===== config.mk =====
export PLATFORM = ihp-sg13g2
export DESIGN_NAME = instr_mem_loader
export DESIGN_NICKNAME = d
export VERILOG_FILES = /design/src/rtl/instr_mem_loader.sv
export SDC_FILE = /design/constraint.sdc
export NUM_CORES = 1
export LEC_CHECK = 0
export BUFFER_PORTS_ARGS = -buffer_cell sg13g2_buf_2
export CAP_MARGIN = 20
export CORE_MARGIN = 20
export CORE_UTILIZATION = 40
export DETAILED_ROUTE_END_ITERATION = 8
export HOLD_SLACK_MARGIN = 0.08
export PLACE_DENSITY_LB_ADDON = 0.08
export SLEW_MARGIN = 5
export SYNTH_ARGS = -nofsm -noshare
export SYNTH_HDL_FRONTEND = slang
export SYNTH_SLANG_ARGS = --single-unit

===== constraint.sdc =====
create_clock -name clk -period 1.6 [get_ports clk]
set_clock_uncertainty 0.15 [all_clocks]
set_input_delay 0.32 -clock clk [delete_from_list [all_inputs] [get_ports clk]]
set_output_delay 0.32 -clock clk [all_outputs]
set_load 0.05 [all_outputs]

===== src/rtl/instr_mem_loader.sv =====
// instr_mem_loader: assembles a little-endian byte stream into 32-bit words and writes them to instruction memory.
module instr_mem_loader #(
  parameter int ADDR_WIDTH = 16,
  parameter int DATA_WIDTH = 32,
  parameter logic [ADDR_WIDTH-1:0] BASE_ADDR = '0
) (
  input  logic                  clk,
  input  logic                  rst_n,
  input  logic                  start,
  input  logic [ADDR_WIDTH-1:0] word_count,
  input  logic [7:0]            byte_in,
  input  logic                  byte_valid,
  output logic                  byte_ready,
  output logic                  mem_we,
  output logic [ADDR_WIDTH-1:0] mem_addr,
  output logic [DATA_WIDTH-1:0] mem_wdata,
  output logic                  cpu_hold,
  output logic                  busy,
  output logic                  done
);
  typedef enum logic [1:0] {IDLE, RECV, WRITE, DONE} state_t;
  state_t r_state, w_next;
  logic [ADDR_WIDTH-1:0] r_cnt;
  logic [1:0] r_lane;
  logic w_xfer;
  logic w_accept;
  assign w_xfer = byte_valid && byte_ready;
  assign w_accept = (r_state == IDLE) && start && |word_count;
  always_comb begin
    w_next = r_state;
    case (r_state)
      IDLE:  w_next = start ? (|word_count ? RECV : DONE) : IDLE;
      RECV:  w_next = (w_xfer && r_lane == 2'd3) ? WRITE : RECV;
      WRITE: w_next = (r_cnt == ADDR_WIDTH'(1)) ? DONE : RECV;
      DONE:  w_next = IDLE;
      default: w_next = IDLE;
    endcase
  end
  always_ff @(posedge clk or negedge rst_n) begin
    if (!rst_n) r_state <= IDLE;
    else        r_state <= w_next;
  end
  // Outputs are registered from the next state so each one tracks the FSM without a decode stage.
  always_ff @(posedge clk or negedge rst_n) begin
    if (!rst_n) begin
      byte_ready <= 1'b0;
      mem_we     <= 1'b0;
      cpu_hold   <= 1'b0;
      busy       <= 1'b0;
      done       <= 1'b0;
    end else begin
      byte_ready <= w_next == RECV;
      mem_we     <= w_next == WRITE;
      cpu_hold   <= w_next == RECV || w_next == WRITE;
      busy       <= w_next == RECV || w_next == WRITE;
      done       <= w_next == DONE;
    end
  end
  always_ff @(posedge clk or negedge rst_n) begin
    if (!rst_n) begin
      mem_addr  <= BASE_ADDR;
      mem_wdata <= '0;
      r_cnt     <= '0;
      r_lane    <= '0;
    end else if (w_accept) begin
      mem_addr <= BASE_ADDR;
      r_cnt    <= word_count;
      r_lane   <= '0;
    end else if (r_state == RECV && w_xfer) begin
      mem_wdata[{r_lane, 3'b000} +: 8] <= byte_in;
      r_lane <= r_lane + 2'd1;
    end else if (r_state == WRITE) begin
      mem_addr <= mem_addr + ADDR_WIDTH'(4);
      r_cnt    <= r_cnt - ADDR_WIDTH'(1);
      r_lane   <= '0;
    end
  end
endmodule

===== ihp-sg13g2_excerpts/config.mk =====
# From ihp-sg13g2/config.mk (excerpt)
# A value set with ?= is a default, which the design's own settings replace.
export DONT_USE_CELLS += \
sg13g2_lgcp_1 \
sg13g2_sighold \
sg13g2_slgcp_1 \
sg13g2_dfrbp_2
export IO_PLACER_V ?= Metal2
export IO_PLACER_H ?= Metal3
export CORE_MARGIN ?= 17.5
export PLACE_DENSITY ?= 0.65
export MIN_ROUTING_LAYER    ?= Metal2
export MAX_ROUTING_LAYER    ?= Metal5

===== ihp-sg13g2_excerpts/tech.lef =====
# From ihp-sg13g2/lef/sg13g2_tech.lef (excerpt)
LAYER Metal1
  TYPE ROUTING ;
  DIRECTION HORIZONTAL ;
  PITCH 0.42 ;
  WIDTH 0.16 ;
END Metal1
LAYER Metal2
  TYPE ROUTING ;
  DIRECTION VERTICAL ;
  PITCH 0.48 ;
  WIDTH 0.20 ;
END Metal2
LAYER Metal3
  TYPE ROUTING ;
  DIRECTION HORIZONTAL ;
  PITCH 0.42 ;
  WIDTH 0.20 ;
END Metal3
LAYER Metal4
  TYPE ROUTING ;
  DIRECTION VERTICAL ;
  PITCH 0.48 ;
  WIDTH 0.20 ;
END Metal4
LAYER Metal5
  TYPE ROUTING ;
  DIRECTION HORIZONTAL ;
  PITCH 0.42 ;
  WIDTH 0.20 ;
END Metal5
# From ihp-sg13g2/lef/sg13g2_stdcell.lef (excerpt)
SITE CoreSite
  CLASS CORE ;
  SIZE 0.48 BY 3.78 ;
END CoreSite

===== ihp-sg13g2_excerpts/setRC.tcl =====
# From ihp-sg13g2/setRC.tcl (excerpt)
# kohm/um and pF/um, for estimates until the routed wires are extracted.
set_layer_rc -layer Metal2 -resistance 2.53519E-03 -capacitance 1.69121E-04
set_layer_rc -layer Metal3 -resistance 1.54329E-03 -capacitance 1.82832E-04
set_layer_rc -layer Metal4 -resistance 6.31424E-04 -capacitance 1.66454E-04
set_layer_rc -layer Metal5 -resistance 6.84051E-04 -capacitance 8.57431E-05
set_wire_rc -signal -resistance 2.07259E-03 -capacitance 1.73072E-04
set_wire_rc -clock -resistance 2.48603E-03 -capacitance 1.44812E-04

===== ihp-sg13g2_excerpts/cells.lib =====
/* Parts of the Liberty data used for synthesis and timing (excerpt, values as in the source).
   Cells: for some kinds of gate, the type with the most instances after synthesis of run 1. Some
   cells of the worst setup path after layout of run 1 are included. Some of that path's arcs have
   their delay table, in full. Other cells, attributes and tables are omitted. */
/* ihp-sg13g2/lib/sg13g2_stdcell_typ_1p20V_25C.lib */
library (sg13g2_stdcell_typ_1p20V_25C) {
  delay_model : table_lookup;
  capacitive_load_unit (1,pf);
  leakage_power_unit : "1pW";
  time_unit : "1ns";
  voltage_unit : "1V";
  nom_temperature : 25;
  nom_voltage : 1.2;
  operating_conditions (sg13g2_stdcell_typ_1p20V_25C) {
    process : 1;
    temperature : 25;
    voltage : 1.2;
  }
  lu_table_template (TIMING_DELAY_7x7ds1) {
    variable_1 : input_net_transition;
    variable_2 : total_output_net_capacitance;
  }
  cell (sg13g2_dfrbpq_1) {
    area : 48.9888;
    cell_leakage_power : 510.516;
    pin (Q) {
      direction : "output";
      function : "IQ";
      max_capacitance : 0.3;
    }
    pin (CLK) {
      direction : "input";
      capacitance : 0.00276968;
    }
    pin (D) {
      direction : "input";
      capacitance : 0.00141962;
    }
    pin (RESET_B) {
      direction : "input";
      capacitance : 0.00508666;
    }
    ff (IQ,IQN) {
      clear : "RESET_B'";
      clocked_on : "CLK";
      next_state : "D";
    }
  }
  cell (sg13g2_dlygate4sd3_1) {
    area : 16.3296;
    pin (X) {
      direction : "output";
      function : "A";
      max_capacitance : 0.3;
      timing () {
        related_pin : "A";
        timing_sense : positive_unate;
        timing_type : combinational;
        cell_fall (TIMING_DELAY_7x7ds1) {
          index_1 ("0.0186, 0.0966, 0.174, 0.3294, 0.6408, 1.263, 2.5074");
          index_2 ("0.001, 0.0234, 0.039, 0.0648, 0.108, 0.18, 0.3");
          values ( \
            "0.35893, 0.437052, 0.476526, 0.536837, 0.634141, 0.794506, 1.061", \
            "0.402075, 0.480173, 0.51913, 0.579847, 0.677245, 0.837373, 1.10383", \
            "0.438218, 0.516379, 0.555918, 0.616099, 0.71346, 0.873871, 1.14025", \
            "0.499116, 0.577275, 0.61644, 0.677031, 0.774362, 0.93469, 1.20117", \
            "0.593103, 0.671387, 0.710501, 0.770994, 0.868489, 1.02876, 1.29527", \
            "0.727564, 0.805561, 0.84478, 0.905353, 1.00285, 1.16316, 1.42966", \
            "0.90967, 0.988401, 1.02775, 1.08858, 1.18601, 1.34632, 1.61288" \
          );
        }
      }
    }
    pin (A) {
      direction : "input";
      capacitance : 0.00150175;
    }
  }
  cell (sg13g2_mux2_1) {
    area : 18.144;
    cell_leakage_power : 246.339;
    pin (X) {
      direction : "output";
      function : "(!S*A0)+(S*A1)";
      max_capacitance : 0.3;
    }
    pin (A0) {
      direction : "input";
      capacitance : 0.00278055;
    }
    pin (A1) {
      direction : "input";
      capacitance : 0.00288461;
    }
    pin (S) {
      direction : "input";
      capacitance : 0.00505031;
    }
  }
  cell (sg13g2_nand2_1) {
    area : 7.2576;
    cell_leakage_power : 81.2456;
    pin (Y) {
      direction : "output";
      function : "!(A*B)";
      max_capacitance : 0.3;
    }
    pin (A) {
      direction : "input";
      capacitance : 0.00288593;
    }
    pin (B) {
      direction : "input";
      capacitance : 0.00297812;
    }
  }
  cell (sg13g2_nand4_1) {
    area : 10.8864;
    pin (Y) {
      direction : "output";
      function : "!(A*B*C*D)";
      max_capacitance : 0.3;
      timing () {
        related_pin : "B";
        timing_sense : negative_unate;
        timing_type : combinational;
        cell_fall (TIMING_DELAY_7x7ds1) {
          index_1 ("0.0186, 0.0966, 0.174, 0.3294, 0.6408, 1.263, 2.5074");
          index_2 ("0.001, 0.0234, 0.039, 0.0648, 0.108, 0.18, 0.3");
          values ( \
            "0.0712232, 0.249198, 0.371532, 0.573904, 0.912287, 1.4768, 2.41725", \
            "0.0971045, 0.281225, 0.404159, 0.607289, 0.945852, 1.51009, 2.45048", \
            "0.115536, 0.311595, 0.435433, 0.638403, 0.97753, 1.54208, 2.48256", \
            "0.142168, 0.366828, 0.495835, 0.701153, 1.0408, 1.60588, 2.54714", \
            "0.179651, 0.458491, 0.602686, 0.821321, 1.16821, 1.73442, 2.67545", \
            "0.235331, 0.597597, 0.774187, 1.02576, 1.4034, 1.98936, 2.93715", \
            "0.322433, 0.80121, 1.02814, 1.34115, 1.78887, 2.44142, 3.4374" \
          );
        }
      }
    }
    pin (A) {
      direction : "input";
      capacitance : 0.00287103;
    }
    pin (B) {
      direction : "input";
      capacitance : 0.00301034;
    }
    pin (C) {
      direction : "input";
      capacitance : 0.00302907;
    }
    pin (D) {
      direction : "input";
      capacitance : 0.00299934;
    }
  }
  cell (sg13g2_o21ai_1) {
    area : 9.072;
    cell_leakage_power : 126.64;
    pin (Y) {
      direction : "output";
      function : "!((A1+A2)*B1)";
      max_capacitance : 0.3;
    }
    pin (A1) {
      direction : "input";
      capacitance : 0.00337155;
    }
    pin (A2) {
      direction : "input";
      capacitance : 0.0033406;
    }
    pin (B1) {
      direction : "input";
      capacitance : 0.00320963;
    }
  }
  cell (sg13g2_or4_1) {
    area : 14.5152;
    pin (X) {
      direction : "output";
      function : "(A+B+C+D)";
      max_capacitance : 0.3;
      timing () {
        related_pin : "C";
        timing_sense : positive_unate;
        timing_type : combinational;
        cell_fall (TIMING_DELAY_7x7ds1) {
          index_1 ("0.0186, 0.0966, 0.174, 0.3294, 0.6408, 1.263, 2.5074");
          index_2 ("0.001, 0.0234, 0.039, 0.0648, 0.108, 0.18, 0.3");
          values ( \
            "0.166238, 0.252877, 0.294672, 0.356589, 0.454799, 0.615515, 0.882243", \
            "0.191865, 0.279143, 0.320768, 0.382448, 0.481033, 0.642073, 0.908289", \
            "0.213231, 0.301363, 0.343039, 0.405562, 0.50387, 0.664672, 0.931329", \
            "0.247228, 0.338341, 0.380683, 0.443769, 0.542969, 0.704174, 0.971078", \
            "0.297217, 0.393971, 0.437515, 0.501449, 0.600507, 0.762731, 1.03029", \
            "0.365647, 0.474943, 0.520786, 0.586176, 0.686071, 0.84759, 1.11574", \
            "0.463388, 0.592386, 0.643482, 0.712625, 0.816076, 0.978397, 1.24595" \
          );
        }
      }
    }
    pin (A) {
      direction : "input";
      capacitance : 0.00258785;
    }
    pin (B) {
      direction : "input";
      capacitance : 0.00249715;
    }
    pin (C) {
      direction : "input";
      capacitance : 0.00246439;
    }
    pin (D) {
      direction : "input";
      capacitance : 0.00238229;
    }
  }
}

# Word level (Yosys, flattened, before mapping)
# Index checks and enable logic that the tools add are counted.
[op_classes]
addsub = 4
multipliers = 0
div = 0
magnitude_cmp = 0
eq_ne = 9
shift = 2
mux = 15
bitwise_logic = 1
n_reduce_logical = 12
[ops]
columns = ["operator", "n"]
rows = [
  ["two-way mux 16 bit", 6],
  ["bitwise mux 32 bit", 1],
  ["variable shift 8 x 7 -> 32 bit (first input constant)", 1],
  ["variable part select 8 x 7 -> 32 bit", 1],
  ["adder 16 x 3 -> 16 bit (second input constant)", 1],
  ["== test 16 x 1 -> 1 bit (second input constant)", 1],
  ["OR reduction 16 bit", 1],
  ["subtractor 16 x 1 -> 16 bit (second input constant)", 1],
  ["two-way mux 2 bit", 7],
  ["== test 2 bit (second input constant)", 5],
  ["case mux 2 bit (4 select lines)", 1],
  ["negation 5 -> 7 bit", 1],
  ["logical AND 1 bit", 5],
  ["== test 2 x 1 -> 1 bit (second input constant)", 2],
  ["AND reduction 2 bit", 2],
  ["nonzero test 3 bit", 1],
  ["adder 2 x 1 -> 2 bit (second input constant)", 1],
  ["logical NOT 2 bit", 1],
  ["!= test 2 bit (second input constant)", 1],
  ["nonzero test 2 bit", 1],
  ["logical OR 1 bit", 1],
  ["NOT 1 bit", 1],
]
[word_totals]
ff_bits = 72
latch_bits = 0
ramBits = 0
romBits = 0
in_bits = 28
output_inout_bits = 53
wordCells = 52
memories = 0

# Depth between registers and ports, before layout
# Gate-level depths: netlist of run 1.
[logic_depth]
depth_word = 6
ltp_mapped = 7
ltp_nobuf = 5

# Worst setup path before layout of run 1
# No wires, ideal clock.
[synth_path]
kind = "in2reg"
start = "input word_count[7]"
end = "register mem_addr[9]"
setup_ns = 0.121
arrival_ns = 1.094
required_time_ns = 1.329
slack_ns = 0.235
path_stages = 6
path_buffers = 2
cell_sequence = "nor4_2 > nand4_1 > and2_1 > buf_4 > buf_8 > nor2_2"
[synth_between]
elab_chain_cells = 4
[synth_rtl]
columns = ["item", "line_no", "source"]
rows = [
  ["start, declared", "10", "input logic [ADDR_WIDTH-1:0] word_count,"],
  ["OR reduction 16 bit *", "28", "assign w_accept = (r_state == IDLE) && start && |word_count;"],
  ["logical AND 1 bit *", "28", ""],
  ["!= test 2 bit (no line) or nonzero test 2 bit (tied branches)", "--", ""],
  ["AND reduction 2 bit (no line)", "--", ""],
  ["end signal, assigned", "73", "mem_addr <= mem_addr + ADDR_WIDTH'(4);"],
  ["end, declared", "15", "output logic [ADDR_WIDTH-1:0] mem_addr,"],
]
# Every way passes the cells marked *; elsewhere a longest branch is shown, timed or not.
# A chain may end at the register's enable or synchronous reset.

# Final worst setup path of run 1
[layout_path]
start = "input word_count[15]"
end = "register r_state[1]"
[layout_between]
elab_chain_cells = 4
[layout_rtl]
columns = ["item", "line_no", "source"]
rows = [
  ["OR reduction 16 bit", "32", "IDLE: w_next = start ? (|word_count ? RECV : DONE) : IDLE;"],
  ["two-way mux 2 bit (2 in a row)", "32", ""],
  ["case mux 2 bit (4 select lines)", "31", "case (r_state)"],
  ["via w_next[1]", "22", "state_t r_state, w_next;"],
  ["end signal, assigned", "41", "else r_state <= w_next;"],
  ["end, declared", "22", ""],
]
# The timed path passes the listed nets, and every way through them passes these cells.

# Cells and area after synthesis of run 1, for the excerpt's cell types
[synth_cell_usage]
columns = ["cell_type", "n", "total_area_um2"]
rows = [
  ["dfrbpq_1", 70, 3429.2],
  ["mux2_1", 32, 580.6],
  ["nand2_1", 20, 145.2],
  ["o21ai_1", 19, 172.4],
  ["nand4_1", 8, 87.1],
  ["or4_1", 1, 14.5],
  ["other types (27)", 138, 1482.1],
  ["total", 288, 5911.1],
]

# Worst setup path after layout of run 1, arc by arc
# Loads are pin plus wire capacitance. Wire resistance can move a delay away from a plain table lookup.
[layout_path_start]
kind = "in2reg"
port_arrival_ns = 0.3200
[layout_path_arcs]
columns = ["cell_type", "arc", "edges", "input_wire_delay_ns", "input_slew_ns", "output_load_pF", "cell_delay_ns"]
rows = [
  ["dlygate4sd3_1", "A to X", "fall to fall", 0.0000, 0.0001, 0.0042, 0.3599],
  ["buf_2", "A to X", "fall to fall", 0.0000, 0.0402, 0.0176, 0.0934],
  ["nor4_2", "A to Y", "fall to rise", 0.0002, 0.0393, 0.0037, 0.1341],
  ["nand4_1", "B to Y", "rise to fall", 0.0000, 0.0938, 0.0075, 0.1493],
  ["buf_2", "A to X", "fall to fall", 0.0001, 0.1248, 0.0235, 0.1371],
  ["or4_1", "C to X", "fall to fall", 0.0002, 0.0501, 0.0047, 0.1909],
  ["o21ai_1", "B1 to Y", "fall to rise", 0.0000, 0.0464, 0.0142, 0.0844],
  ["nand2b_1", "A_N to Y", "rise to rise", 0.0002, 0.1766, 0.0023, 0.1108],
]
[layout_path_end]
arrival_ns = 1.5808
required_time_ns = 1.6640
slack_ns = 0.0831

==> results of run 1 <==
==> placed cells by master (no fill, tap or decap), types with 8 or more instances in the layout <==
master / Yosys / layout
sg13g2_inv_1: 11 / 21
sg13g2_buf_8: 1 / 17
sg13g2_nand4_1: 8 / 8
sg13g2_nor2_1: 15 / 15
sg13g2_nand3_1: 16 / 16
sg13g2_buf_2: 2 / 84
sg13g2_xor2_1: 10 / 10
sg13g2_nor3_1: 8 / 8
sg13g2_dlygate4sd3_1: 0 / 23
sg13g2_nand2_1: 20 / 20
sg13g2_o21ai_1: 19 / 19
sg13g2_dfrbpq_1: 70 / 70
sg13g2_mux2_1: 32 / 32
sg13g2_a21oi_1: 9 / 9
sg13g2_nor2_2: 10 / 10
sg13g2_buf_1: 4 / 19
==> synthesized netlist by cell type <==
cell | number | area share (%)
sg13g2_xor2_1 | 10 | 2.5
sg13g2_nand4_1 | 8 | 1.5
sg13g2_xnor2_1 | 5 | 1.2
sg13g2_nand3b_1 | 1 | 0.21
sg13g2_nor4_2 | 6 | 2.2
sg13g2_nor2b_1 | 2 | 0.31
sg13g2_dfrbpq_1 | 70 | 58
sg13g2_or3_1 | 3 | 0.64
sg13g2_buf_8 | 1 | 0.40
sg13g2_nand3_1 | 16 | 2.5
sg13g2_o21ai_1 | 19 | 2.9
sg13g2_a21oi_1 | 9 | 1.4
sg13g2_nor2_1 | 15 | 1.8
sg13g2_nor4_1 | 4 | 0.74
sg13g2_nor2_2 | 10 | 1.8
sg13g2_and2_1 | 3 | 0.46
sg13g2_or2_1 | 2 | 0.31
sg13g2_or4_1 | 1 | 0.25
sg13g2_tielo | 1 | 0.12
sg13g2_buf_1 | 4 | 0.49
sg13g2_a21oi_2 | 1 | 0.25
sg13g2_nor3_1 | 8 | 1.2
sg13g2_a22oi_1 | 7 | 1.3
sg13g2_nand2_1 | 20 | 2.5
sg13g2_buf_2 | 2 | 0.31
sg13g2_nand2b_2 | 2 | 0.49
sg13g2_nand2b_1 | 4 | 0.61
sg13g2_and4_1 | 2 | 0.49
sg13g2_a21o_1 | 1 | 0.21
sg13g2_nor3_2 | 4 | 1.1
sg13g2_mux2_1 | 32 | 9.8
sg13g2_buf_4 | 4 | 0.98
sg13g2_inv_1 | 11 | 1.0
==> critical path: stages <==
cell	delay, ns
sg13g2_dlygate4sd3_1	0.36
sg13g2_buf_2	0.09
sg13g2_nor4_2	0.13
sg13g2_nand4_1	0.15
sg13g2_buf_2	0.14
sg13g2_or4_1	0.19
sg13g2_o21ai_1	0.08
sg13g2_nand2b_1	0.11
==> stage by stage <==
stage               power (mW)  setup slack, ns  utilization [%]
floorplan                 4.94            0.235                -
global placement          5.58            0.106             47.9
detailed placement        5.59           0.0946             47.9
CTS                       6.90           0.0542             53.7
global route              7.14          0.00251             53.5
finish                    6.82           0.0831             53.5
==> power by group through the flow <==
stage          registers [mW]  logic [mW]  clock network, mW
6_report                 3.55        2.02               1.26
5_1_grt                  3.62        2.15               1.37
4_1_cts                  3.56        2.05               1.30
3_5_place_dp             3.58        2.01                  0
3_3_place_gp             3.58        2.00                  0
2_1_floorplan            4.20       0.743                  0
==> area by class of cell <==
cell class / instances / area (sq um) / area share (%)
flip-flops and latches: 70 / 3430 / 45.2
multi-input cells: 195 / 2290 / 30.2
repair buffers: 130 / 1340 / 17.7
clock buffers: 17 / 392 / 5.17
inverters: 11 / 59.9 / 0.790
clock inverters: 10 / 54.4 / 0.718
tie cells: 2 / 14.5 / 0.192
==> sequential cells by signal, summed over array words and instances (netlist names) <==
signal,count
mem_wdata,32
r_cnt,16
mem_addr,14
r_lane,2
r_state,2
busy,1
byte_ready,1
done,1
mem_we,1
==> per-layer routing <==
metal / vias to the layer above / share of wire [%] / wire length [microns]
Metal3: 10 / 46 / 5380
Metal4: 0 / 0.23 / 27
Metal5: - / 0 / 0
Metal1: 1355 / - / -
Metal2: 1127 / 54 / 6300
==> kinds of logic (layout without fill, tap and decap cells) <==
family                 count (synthesis)  count (layout)  synth area share, %
buffers and inverters                 22             168                 3.19
XOR/XNOR                              15              15                 3.68
multiplexers                          32              32                 9.82
AO/OA/AOI/OAI                         37              37                 6.04
flip-flops                            70              70                 58.0
other                                  1               2                0.123
AND/OR/NAND/NOR                      111             111                 19.1
==> what timing repair did <==
item / in CTS / in global routing
setup buffers: 0 / 1
hold buffers: 23 / 0
hold endpoints to repair: 49 / 0
resized for setup: 0 / 1
endpoints found under the setup margin: 0 / 6
==> path summary, 6_finish.rpt <==
path | start | end | slack (ns) | cells past startpoint
max in group asynchronous | rst_n | mem_wdata[19] | 0.48 | 4
max | word_count[15] | r_state[1] | 0.08 | 8
min in group asynchronous | rst_n | mem_addr[7] | 0.43 | 2
min | word_count[13] | r_cnt[13] | 0.09 | 3
max reg2reg | r_state[1] | mem_addr[6] | 0.13 | 6
min reg2reg | r_cnt[11] | r_cnt[11] | 0.15 | 2
==> impl_summary.md, run 1 <==
Status
The flow ran to the end, but the final reports show violations. The final reports fail on fanout limit.

Floorplan
Once the floorplan was initialized, standard cells occupied between 40% and 50% of the core. Tap insertion was completed with 0 tapcells. The floorplan has 31 rows. The die outline area is between 20,000 and 30,000 sq um. The horizontal die dimension is 162 microns. The core region area is 14,200 sq um. 81 I/O pins were placed. The die is about 160 microns tall.

STA
Setup violations remaining at the end of the flow were counted as 0. Headroom to the max-slew limit came out at 86.3%. On the final layout, the worst hold slack is approximately 0.095 ns.

At the pin with the least slew margin, the transition time is ~0.34 ns. The post-route fraction of the period consumed by the critical path is between 90 and 100%. Based on the critical path, the design can be clocked at up to roughly 660 MHz. After layout, the minimum clock period comes to approximately 1.5 ns.

Setup repair after global routing left no endpoint under its margin. The final number of hold-violating endpoints is 0. For the final routed database, the setup TNS stands at 0 ns. The max-slew violation total from the final report is 0. The max-fanout violation count was 1.

Finish
For this run, the number of standard cells in the final layout without fillers is between 400 and 500. At the end of the flow, the number of nets in the layout was about 460. Fill cells in the final layout number around 800. The fraction of layout cells with a size suffix above 1 is 29.4%.

Compared with the post-synthesis result, the final layout area differs by 28.2%. The antenna diode count is 0. The total non-filler cell area in the finished layout is between 7000 and 8000 sq um.

Pwr
The analysis attributes to cell leakage a power of about 460 nW. The clock network is responsible for 18.5% of the overall power. The switching share of power is between 20% and 30%.

Per report_power, the combinational group accounts for between 20% and 30% of the total. In this run, flip-flops and latches consume ~52% of the power. The power spent charging and discharging nets is around 2.0 mW. The maximum vdd drop is around 11 mV. For this design the ratio of total power to cell area is ~900 nW/um^2. Internal power comes to between 4 and 5 mW.

Clock network
The later pin in the worst-skew pair is clocked with a latency of approximately 0.33 ns. The clock-pin slew of the registers on the worst-case setup and hold paths is roughly 0.030 ns. TritonCTS built the clock tree. Clock tree synthesis inserted a total of 17 buffers. The CTS H-tree depth is 4. The clock tree root buffer cell is sg13g2_buf_4. CTS saw 70 sinks. The largest buffer count on any clock path is 2.

Global route
Entering global routing, the biggest net connects 17 pins. The global route total overflow is 0. The via count of the first global-routing pass is between 2,000 and 3,000. The global-route track usage on Metal3 is 10.2%. The global-route track usage on Metal2 is around 15%. The number of antenna violations at the first check in global routing is 0.

The most utilized layer in the global route result is Metal2. The Metal4 usage is 0%. The overall routing resource usage is under 10%.

The first global-routing pass estimated 18,400 microns of wire.

Detailed routing
The detailed router placed 2,492 vias in this run. The first detailed-routing pass took 4 iterations. In the routed design, unresolved DRC markers number 0.

The number of antenna-violating nets in the routed design is 0. The average detailed-routed wire length per instance is around 27 microns. Dividing the detail-routed via count by the number of cells gives ~5.7. The iteration-0 DRC count of the detailed router is ~110. The final routed wirelength across all metal layers is between 10,000 and 15,000 microns.

Place
The number of cells in the design after placement is 389. The count of buffers inserted at the top-level ports is 78. The total placed instance area is between 6000 and 7000 sq um. The congestion estimate from routability-driven global placement came to approximately 0.52. Summed over all nets, the half-perimeter wirelength after detailed placement is about 8900 microns.

Worst setup path
The kind of critical path is in2reg. The arrival time reported for the critical path endpoint is about 1.6 ns. Along the worst path, the maximum fanout reaches 5.

The worst setup path is launched from an input port. STA classifies the critical path endpoint as a flop. The data required time at the worst endpoint is about 1.7 ns.

Synth
The cell count after synthesis came out at 288. The synthesized area divided by synthesized cell count is approximately 21 sq um. Sequential cells were found to cover between 50% and 60% of the synthesized design area.

The netlist area before placement is ~6000 sq um. Counting flops and latches in the post-synthesis netlist gives 70. The post-synthesis cell type count is 33. The number of warnings printed during yosys synthesis is 1.

Run
Max-cap violations in this run came to 0.

Worst hold path
The min-delay analysis places its worst path in the category in2reg.
No activity file was read; power rests on OpenSTA's default activity.
==> inputs of run 2 (changes only) <==
Settings changed: CORE_UTILIZATION 40 to 45.
==> impl_summary.md, run 2 (synthesis results as in run 1) <==
Worst setup path
The critical path is of the in2reg type. STA classifies the critical path endpoint as a flop. On the critical path, the stage with the largest delay is an instance of sg13g2_dlygate4sd3_1. Walking the worst path, the cells encountered are dlygate4sd3_1 > buf_2 > nor4_2 > nand4_1 > buf_2 > and2_1 > buf_1 > a22oi_1 > nand2_1.

The element type at the critical path start is an input port. The arrival time reported for the critical path endpoint was 1.61 ns (+0.03 ns). The data required time at the worst endpoint is 1.66 ns (about the same). The maximum fanout count along the critical path came to 7 (+2). The cell repeated most along the worst path is sg13g2_buf_2. The critical path's largest stage delay is 0.36 ns (about the same).

Global route
The global-route wire length before repair is 18,700 microns (+1.8%). The number of antenna violations at the first check in global routing is 0 (unchanged). The via count of the first global-routing pass is 2,855 (+2.2%). The overall routing resource usage is 7.08% (+0.81 points). The global route total overflow is 0 (unchanged). The pin count of the biggest net entering global routing was 17 (unchanged).

Place
The HPWL reported at the end of detailed placement came to 9050 microns (+1.1%). The setup slack after placement is -0.0550 ns (-0.150 ns). The count of buffers inserted at the top-level ports is 78 (unchanged). The final estimated routing congestion in global placement is 0.502 (-4.1%).

Floorplan
The top-level I/O count is 81 (unchanged). The count of inserted tapcells was 0 (unchanged). The site row count is 29 (-6.5%).

The height of the chip was 155 microns (-4.3%). The die outline area was 23,900 sq um (-8.4%). The initial core utilization is 47.2% (+5.5 points). The core region area is 12,500 sq um (-12%). The horizontal die dimension is 155 microns (-4.3%).

Detailed routing
The number of antenna-violating nets in the routed design came to 0 (unchanged). The number of remaining DRC errors is 0 (unchanged). The total number of vias was 2,631 (+5.6%). The final routed wirelength across all metal layers came to 12,000 microns (+2.1%).

The detailed-routing iteration count for the pre-antenna-repair pass was 4 (unchanged). The iteration-0 DRC count of the detailed router is 96 (-16%). The average detailed-routed wire length per instance is 26.7 microns (-0.90%). The via count normalized by instance count was 5.87 (+2.5%).

STA
The setup TNS is 0 ns (unchanged). The max-slew violation total from the final report is 0 (unchanged). The max-fanout violation count was 1 (unchanged). The worst slew margin relative to its limit was 83.8% (-2.5 points).

The slew at the pin with the worst max-slew slack came to 0.407 ns (+0.0632 ns). The final worst-path setup slack came to 0.0483 ns (-0.0348 ns). The post-route fraction of the period consumed by the critical path is 97.0% (+2.2 points).

The final number of hold-violating endpoints came to 0 (unchanged). The minimum period implied by the final worst setup slack is 1.55 ns (+0.0348 ns). The timing-limited maximum frequency is 644 MHz (-2.2%). The final-layout worst hold slack was 0.0992 ns (+0.00443 ns). The number of endpoints failing setup at the final stage was 0 (unchanged).

Clock network
The total clock sinks was 70 (unchanged). Clock tree synthesis selected as its root buffer the cell sg13g2_buf_4. The clock-pin slew of the registers on the worst-case setup and hold paths is 0.03 ns (about the same). The clock latency on the worst-skew pair was 0.33 ns (about the same). The largest buffer count on any clock path is 2 (unchanged). TritonCTS built the clock tree. The CTS H-tree depth is 4 (unchanged). The clock buffer count from CTS is 17 (unchanged).

Finish
The antenna diode count is 0 (unchanged). The area used by multi-input combinational logic is 2290 sq um (unchanged). Ranked by flip-flop count, first place goes to mem_wdata. In the layout the commonest cells are 85 x sg13g2_buf_2, 70 x sg13g2_dfrbpq_1, 33 x sg13g2_buf_1, 32 x sg13g2_mux2_1, 23 x sg13g2_dlygate4sd3_1. The flip-flop count of the largest register after layout is 32 (unchanged). The filler cell count is 653 (-19%). The register area was 3430 sq um (unchanged). The leading cell type in the layout, fill and taps excluded is sg13g2_buf_2. The post-layout net count came to 468 (+2.9%). The largest registers in the layout are mem_wdata: 32 flops, r_cnt: 16 flops, mem_addr: 14 flops. The fraction of layout cells with a size suffix above 1 is 28.3% (-1.1 points). From synthesis to final layout, the design area changed by 29.6%.

Worst hold path
In this run the worst hold path is classified as in2reg.

Status
The final reports fail on fanout limit. The run finished, with violations left.

Pwr
The overall power of the completed layout is 6.85 mW (+0.39%). The maximum vdd drop is 12.4 mV (+8.4%). The leakage power is 355 nW (-23%). The cell area power density is 894 nW/um^2 (-0.68%).

Run
The max-capacitance violation count is 0 (unchanged).
==> run 2: cell types whose count changed in the layout (fill, tap and decap cells not counted) <==
cell	change
sg13g2_buf_1	+14
sg13g2_buf_4	-2
sg13g2_buf_2	+1
==> run 2: cell type report <==
class | instances | area share (%)
clock buffers | 17 | 5.12
clock inverters | 10 | 0.711
inverters | 11 | 0.782
multi-input cells | 195 | 29.8
flip-flops and latches | 70 | 44.8
tie cells | 2 | 0.189
repair buffers | 143 | 18.6
==> run 2: per-stage QoR <==
step	area (sq um)	util, %	std cells
floorplan	5920	-	289
global placement	6810	54.4	394
detailed placement	6820	54.5	396
CTS	7630	60.9	445
global route	7660	61.2	448
finish	7660	61.2	448
==> run 2: worst paths after layout <==
check	endpoint	start	slack, ns	cells after the start
max	r_cnt[2]	word_count[11]	0.05	9
min	r_cnt[13]	word_count[13]	0.1	3
max reg2reg	r_state[1]	r_cnt[8]	0.19	5
min reg2reg	r_cnt[15]	r_cnt[15]	0.15	2
max in group asynchronous	mem_wdata[30]	rst_n	0.31	5
min in group asynchronous	r_cnt[13]	rst_n	0.45	2
==> run 2: per-layer routing <==
layer	global-route usage, %	vias to the layer above	wire, microns
Metal3	11.8	38	5440
Metal5	0	-	0
Metal1	-	1389	-
Metal2	17.1	1204	6360
Metal4	0	0	156
==> run 2: repair_timing <==
item                       CTS  global route
hold buffers                22             1
setup buffers                0             2
setup endpoints to repair    0            24
hold endpoints to repair    46             1
gates resized for setup      0             0
==> run 2: report_power, final <==
| group | switching (mW) | total [mW] | internal (mW) |
|---|---|---|---|
| combinational | 1.29 | 2.04 | 0.750 |
| clock | 0.485 | 1.26 | 0.771 |
| sequential | 0.291 | 3.56 | 3.27 |
==> run 2: critical path, delay by kind of cell <==
family                 cells  cell delay [ns]
buffers and inverters      4             0.73
and+or+nand+nor            4             0.45
AOI/OAI and AO/OA          1             0.12
==> inputs of run 3 (changes only) <==
Settings changed: CTS_BUF_LIST set to sg13g2_buf_4, PLACE_DENSITY set to 0.7, PLACE_DENSITY_LB_ADDON 0.08 to unset.
==> impl_summary.md, run 3 (synthesis results as in run 1) <==
Global route
The pin count of the biggest net entering global routing came to 17 (unchanged). The via count of the first global-routing pass was 2,678 (-6.2%). The global route total overflow is 0 (unchanged).

The global-route wire length before repair came to 17,500 microns (-6.5%). The number of antenna violations at the first check in global routing is 0 (unchanged). The overall routing resource usage is 6.51% (-0.56 points).

Clock network
The clock buffer count from CTS was 17 (unchanged). The clock tree from TritonCTS is done. The clock tree root buffer cell is sg13g2_buf_4.

The largest buffer count on any clock path is 2 (unchanged). The clock-pin slew of the registers on the worst-case setup and hold paths was 0.04 ns (about the same). The CTS H-tree depth is 4 (unchanged).

The total clock sinks is 70 (unchanged). The clock latency on the worst-skew pair was 0.28 ns (-0.05 ns).

Floorplan
The core region area is 12,500 sq um (unchanged). The top-level I/O count is 81 (unchanged). The horizontal die dimension was 155 microns (unchanged).

The count of inserted tapcells was 0 (unchanged). The die outline area was 23,900 sq um (unchanged). The height of the chip is 155 microns (unchanged). The initial core utilization is 47.2% (unchanged). The site row count came to 29 (unchanged).

STA
The max-slew violation total from the final report was 0 (unchanged). The worst slew margin relative to its limit is 86.8% (+3.1 points). The final-layout worst hold slack came to 0.108 ns (+0.00843 ns). The number of endpoints failing setup at the final stage came to 0 (unchanged). The timing-limited maximum frequency was 644 MHz (about the same).

The final worst-path setup slack is 0.0482 ns (-0.0000850 ns). The minimum period implied by the final worst setup slack is 1.55 ns (+0.0000850 ns). The final number of hold-violating endpoints was 0 (unchanged). The post-route fraction of the period consumed by the critical path is 97.0% (about the same). The slew at the pin with the worst max-slew slack is 0.330 ns (-0.0772 ns). The max-fanout violation count is 1 (unchanged).

Detailed routing
The final routed wirelength across all metal layers was 11,300 microns (-5.2%). The iteration-0 DRC count of the detailed router was 112 (+17%). The Metal2 routed wirelength after detailed routing is 5740 microns (-9.7%).

The total number of vias was 2,503 (-4.9%). The via count normalized by instance count is 5.99 (+2.0%). The average detailed-routed wire length per instance is 27.1 microns (+1.6%).

The number of antenna-violating nets in the routed design came to 0 (unchanged). The detailed-routing iteration count for the pre-antenna-repair pass is 4 (unchanged). The Metal4 routed wirelength came to 75 microns (-52%). The Metal3 layer wire length in the routed design was 5510 microns (+1.3%). The number of remaining DRC errors is 0 (unchanged).

Worst setup path
By instance count, the cell type seen most on the critical path is sg13g2_buf_2. The critical path goes through dlygate4sd3_1 > buf_2 > nor4_2 > nand4_1 > buf_2 > or4_1 > o21ai_1 > nand2b_1. The maximum fanout count along the critical path is 5 (-2).

The critical path buffer and inverter count is 3 (-1). The arrival time reported for the critical path endpoint is 1.56 ns (-0.05 ns). The kind of cell adding the most delay to the critical path is buffers and inverters. The slowest stage of the critical path is the sg13g2_dlygate4sd3_1 cell.

The data required time at the worst endpoint came to 1.61 ns (-0.05 ns). The worst setup path is captured at a flop. The kind of critical path is in2reg. The critical path's largest stage delay was 0.36 ns (about the same). The element type at the critical path start is an input port.

Finish
The post-layout net count was 438 (-6.4%). The area used by multi-input combinational logic is 2290 sq um (unchanged). The filler cell count came to 671 (+2.8%). The flip-flop count of the largest register after layout is 32 (unchanged). The leading cell type in the layout, fill and taps excluded is sg13g2_buf_2. The antenna diode count was 0 (unchanged). In the final layout, the registers with the most flip-flops are mem_wdata: 32 flops, r_cnt: 16 flops, mem_addr: 14 flops. The final instance count without filler cells is 418 (-6.7%). The fraction of layout cells with a size suffix above 1 is 31.1% (+2.8 points).

Counting flops per register, the top entry is mem_wdata. The register area is 3430 sq um (unchanged). Relative to the synthesized area, the layout overhead comes to 20.4%. Leaving out fill and tap cells, the most frequent cells in the layout are 87 x sg13g2_buf_2, 70 x sg13g2_dfrbpq_1, 32 x sg13g2_mux2_1, 21 x sg13g2_inv_1, 21 x sg13g2_buf_1. The total non-filler cell area in the finished layout came to 7120 sq um (-7.1%).

Place
The setup slack after placement is 0.127 ns (+0.182 ns). The number of cells in the design after placement came to 388 (-2.0%). The count of buffers inserted at the top-level ports is 78 (unchanged). The total placed instance area is 6770 sq um (-0.69%).

The HPWL reported at the end of detailed placement is 8860 microns (-2.0%). The final estimated routing congestion in global placement came to 0.537 (+6.9%).

Pwr
The cell area power density is 893 nW/um^2 (-0.13%). The relative contribution of sequential cells to total power is 55.9% (+3.9 points). The combinational group share of total power is 31.3% (+1.6 points). The switching share of power is 31.0% (+0.90 points). The internal power summed over all cells came to 4.39 mW (-8.4%). The overall power of the completed layout is 6.36 mW (-7.2%). The leakage power was 378 nW (+6.3%). The maximum vdd drop was 10.2 mV (-18%). The power spent charging and discharging nets is 1.97 mW (-4.4%). The clock share of power is 12.8% (-5.5 points).

Status
The checks that failed: fanout limit. The run finished, with violations left.

Worst hold path
The tightest min-delay check is of the in2reg type.

Run
The max-capacitance violation count is 0 (unchanged).
==> run 3: routing by layer <==
layer,track usage (%),up-vias,share of wire [%]
Metal3,11.2,23,49
Metal4,0,0,0.66
Metal1,-,1320,-
Metal5,0,-,0
Metal2,15.3,1160,51
==> run 3: area by class of cell <==
| type | instances | share of cell area, % |
|---|---|---|
| Clock inverter | 10 | 0.765 |
| Inverter | 11 | 0.841 |
| Multi-Input combinational cell | 195 | 32.1 |
| Timing Repair Buffer | 113 | 14.4 |
| Tie cell | 2 | 0.204 |
| Sequential cell | 70 | 48.2 |
| Clock buffer | 17 | 3.47 |
==> run 3: path summary, 6_finish.rpt <==
kind	from	end	slack, ns	cells past startpoint
worst max-delay path	word_count[10]	r_state[1]	0.05	8
worst min-delay path	byte_in[1]	mem_wdata[25]	0.11	2
worst max register to register	r_cnt[4]	r_cnt[11]	0.20	5
worst min register to register	r_cnt[15]	r_cnt[15]	0.16	2
max in group asynchronous	rst_n	mem_wdata[21]	0.64	5
min in group asynchronous	rst_n	r_cnt[14]	0.15	1
==> run 3: power groups by stage <==
| stage | combinational [mW] | clock (mW) | sequential (mW) |
|---|---|---|---|
| global route | 2.12 | 0.908 | 3.61 |
| detailed placement | 2.00 | 0 | 3.58 |
| floorplan | 0.743 | 0 | 4.20 |
| global placement | 1.97 | 0 | 3.57 |
| CTS | 2.01 | 0.840 | 3.56 |
| finish | 1.99 | 0.814 | 3.55 |
==> run 3: repair_timing <==
action | 4_1_cts | 5_1_grt
hold buffers | 1 | 1
resized for setup | 0 | 1
setup buffers | 0 | 1
setup endpoints to repair | 0 | 2
hold endpoints to repair | 1 | 1
==> run 3: metrics by stage <==
step	utilization (%)	setup TNS (ns)
5_1_grt	56.8	-0.000195
2_1_floorplan	-	0
3_5_place_dp	54.1	0
4_1_cts	56.6	0
6_report	56.8	0
3_3_place_gp	54.0	0
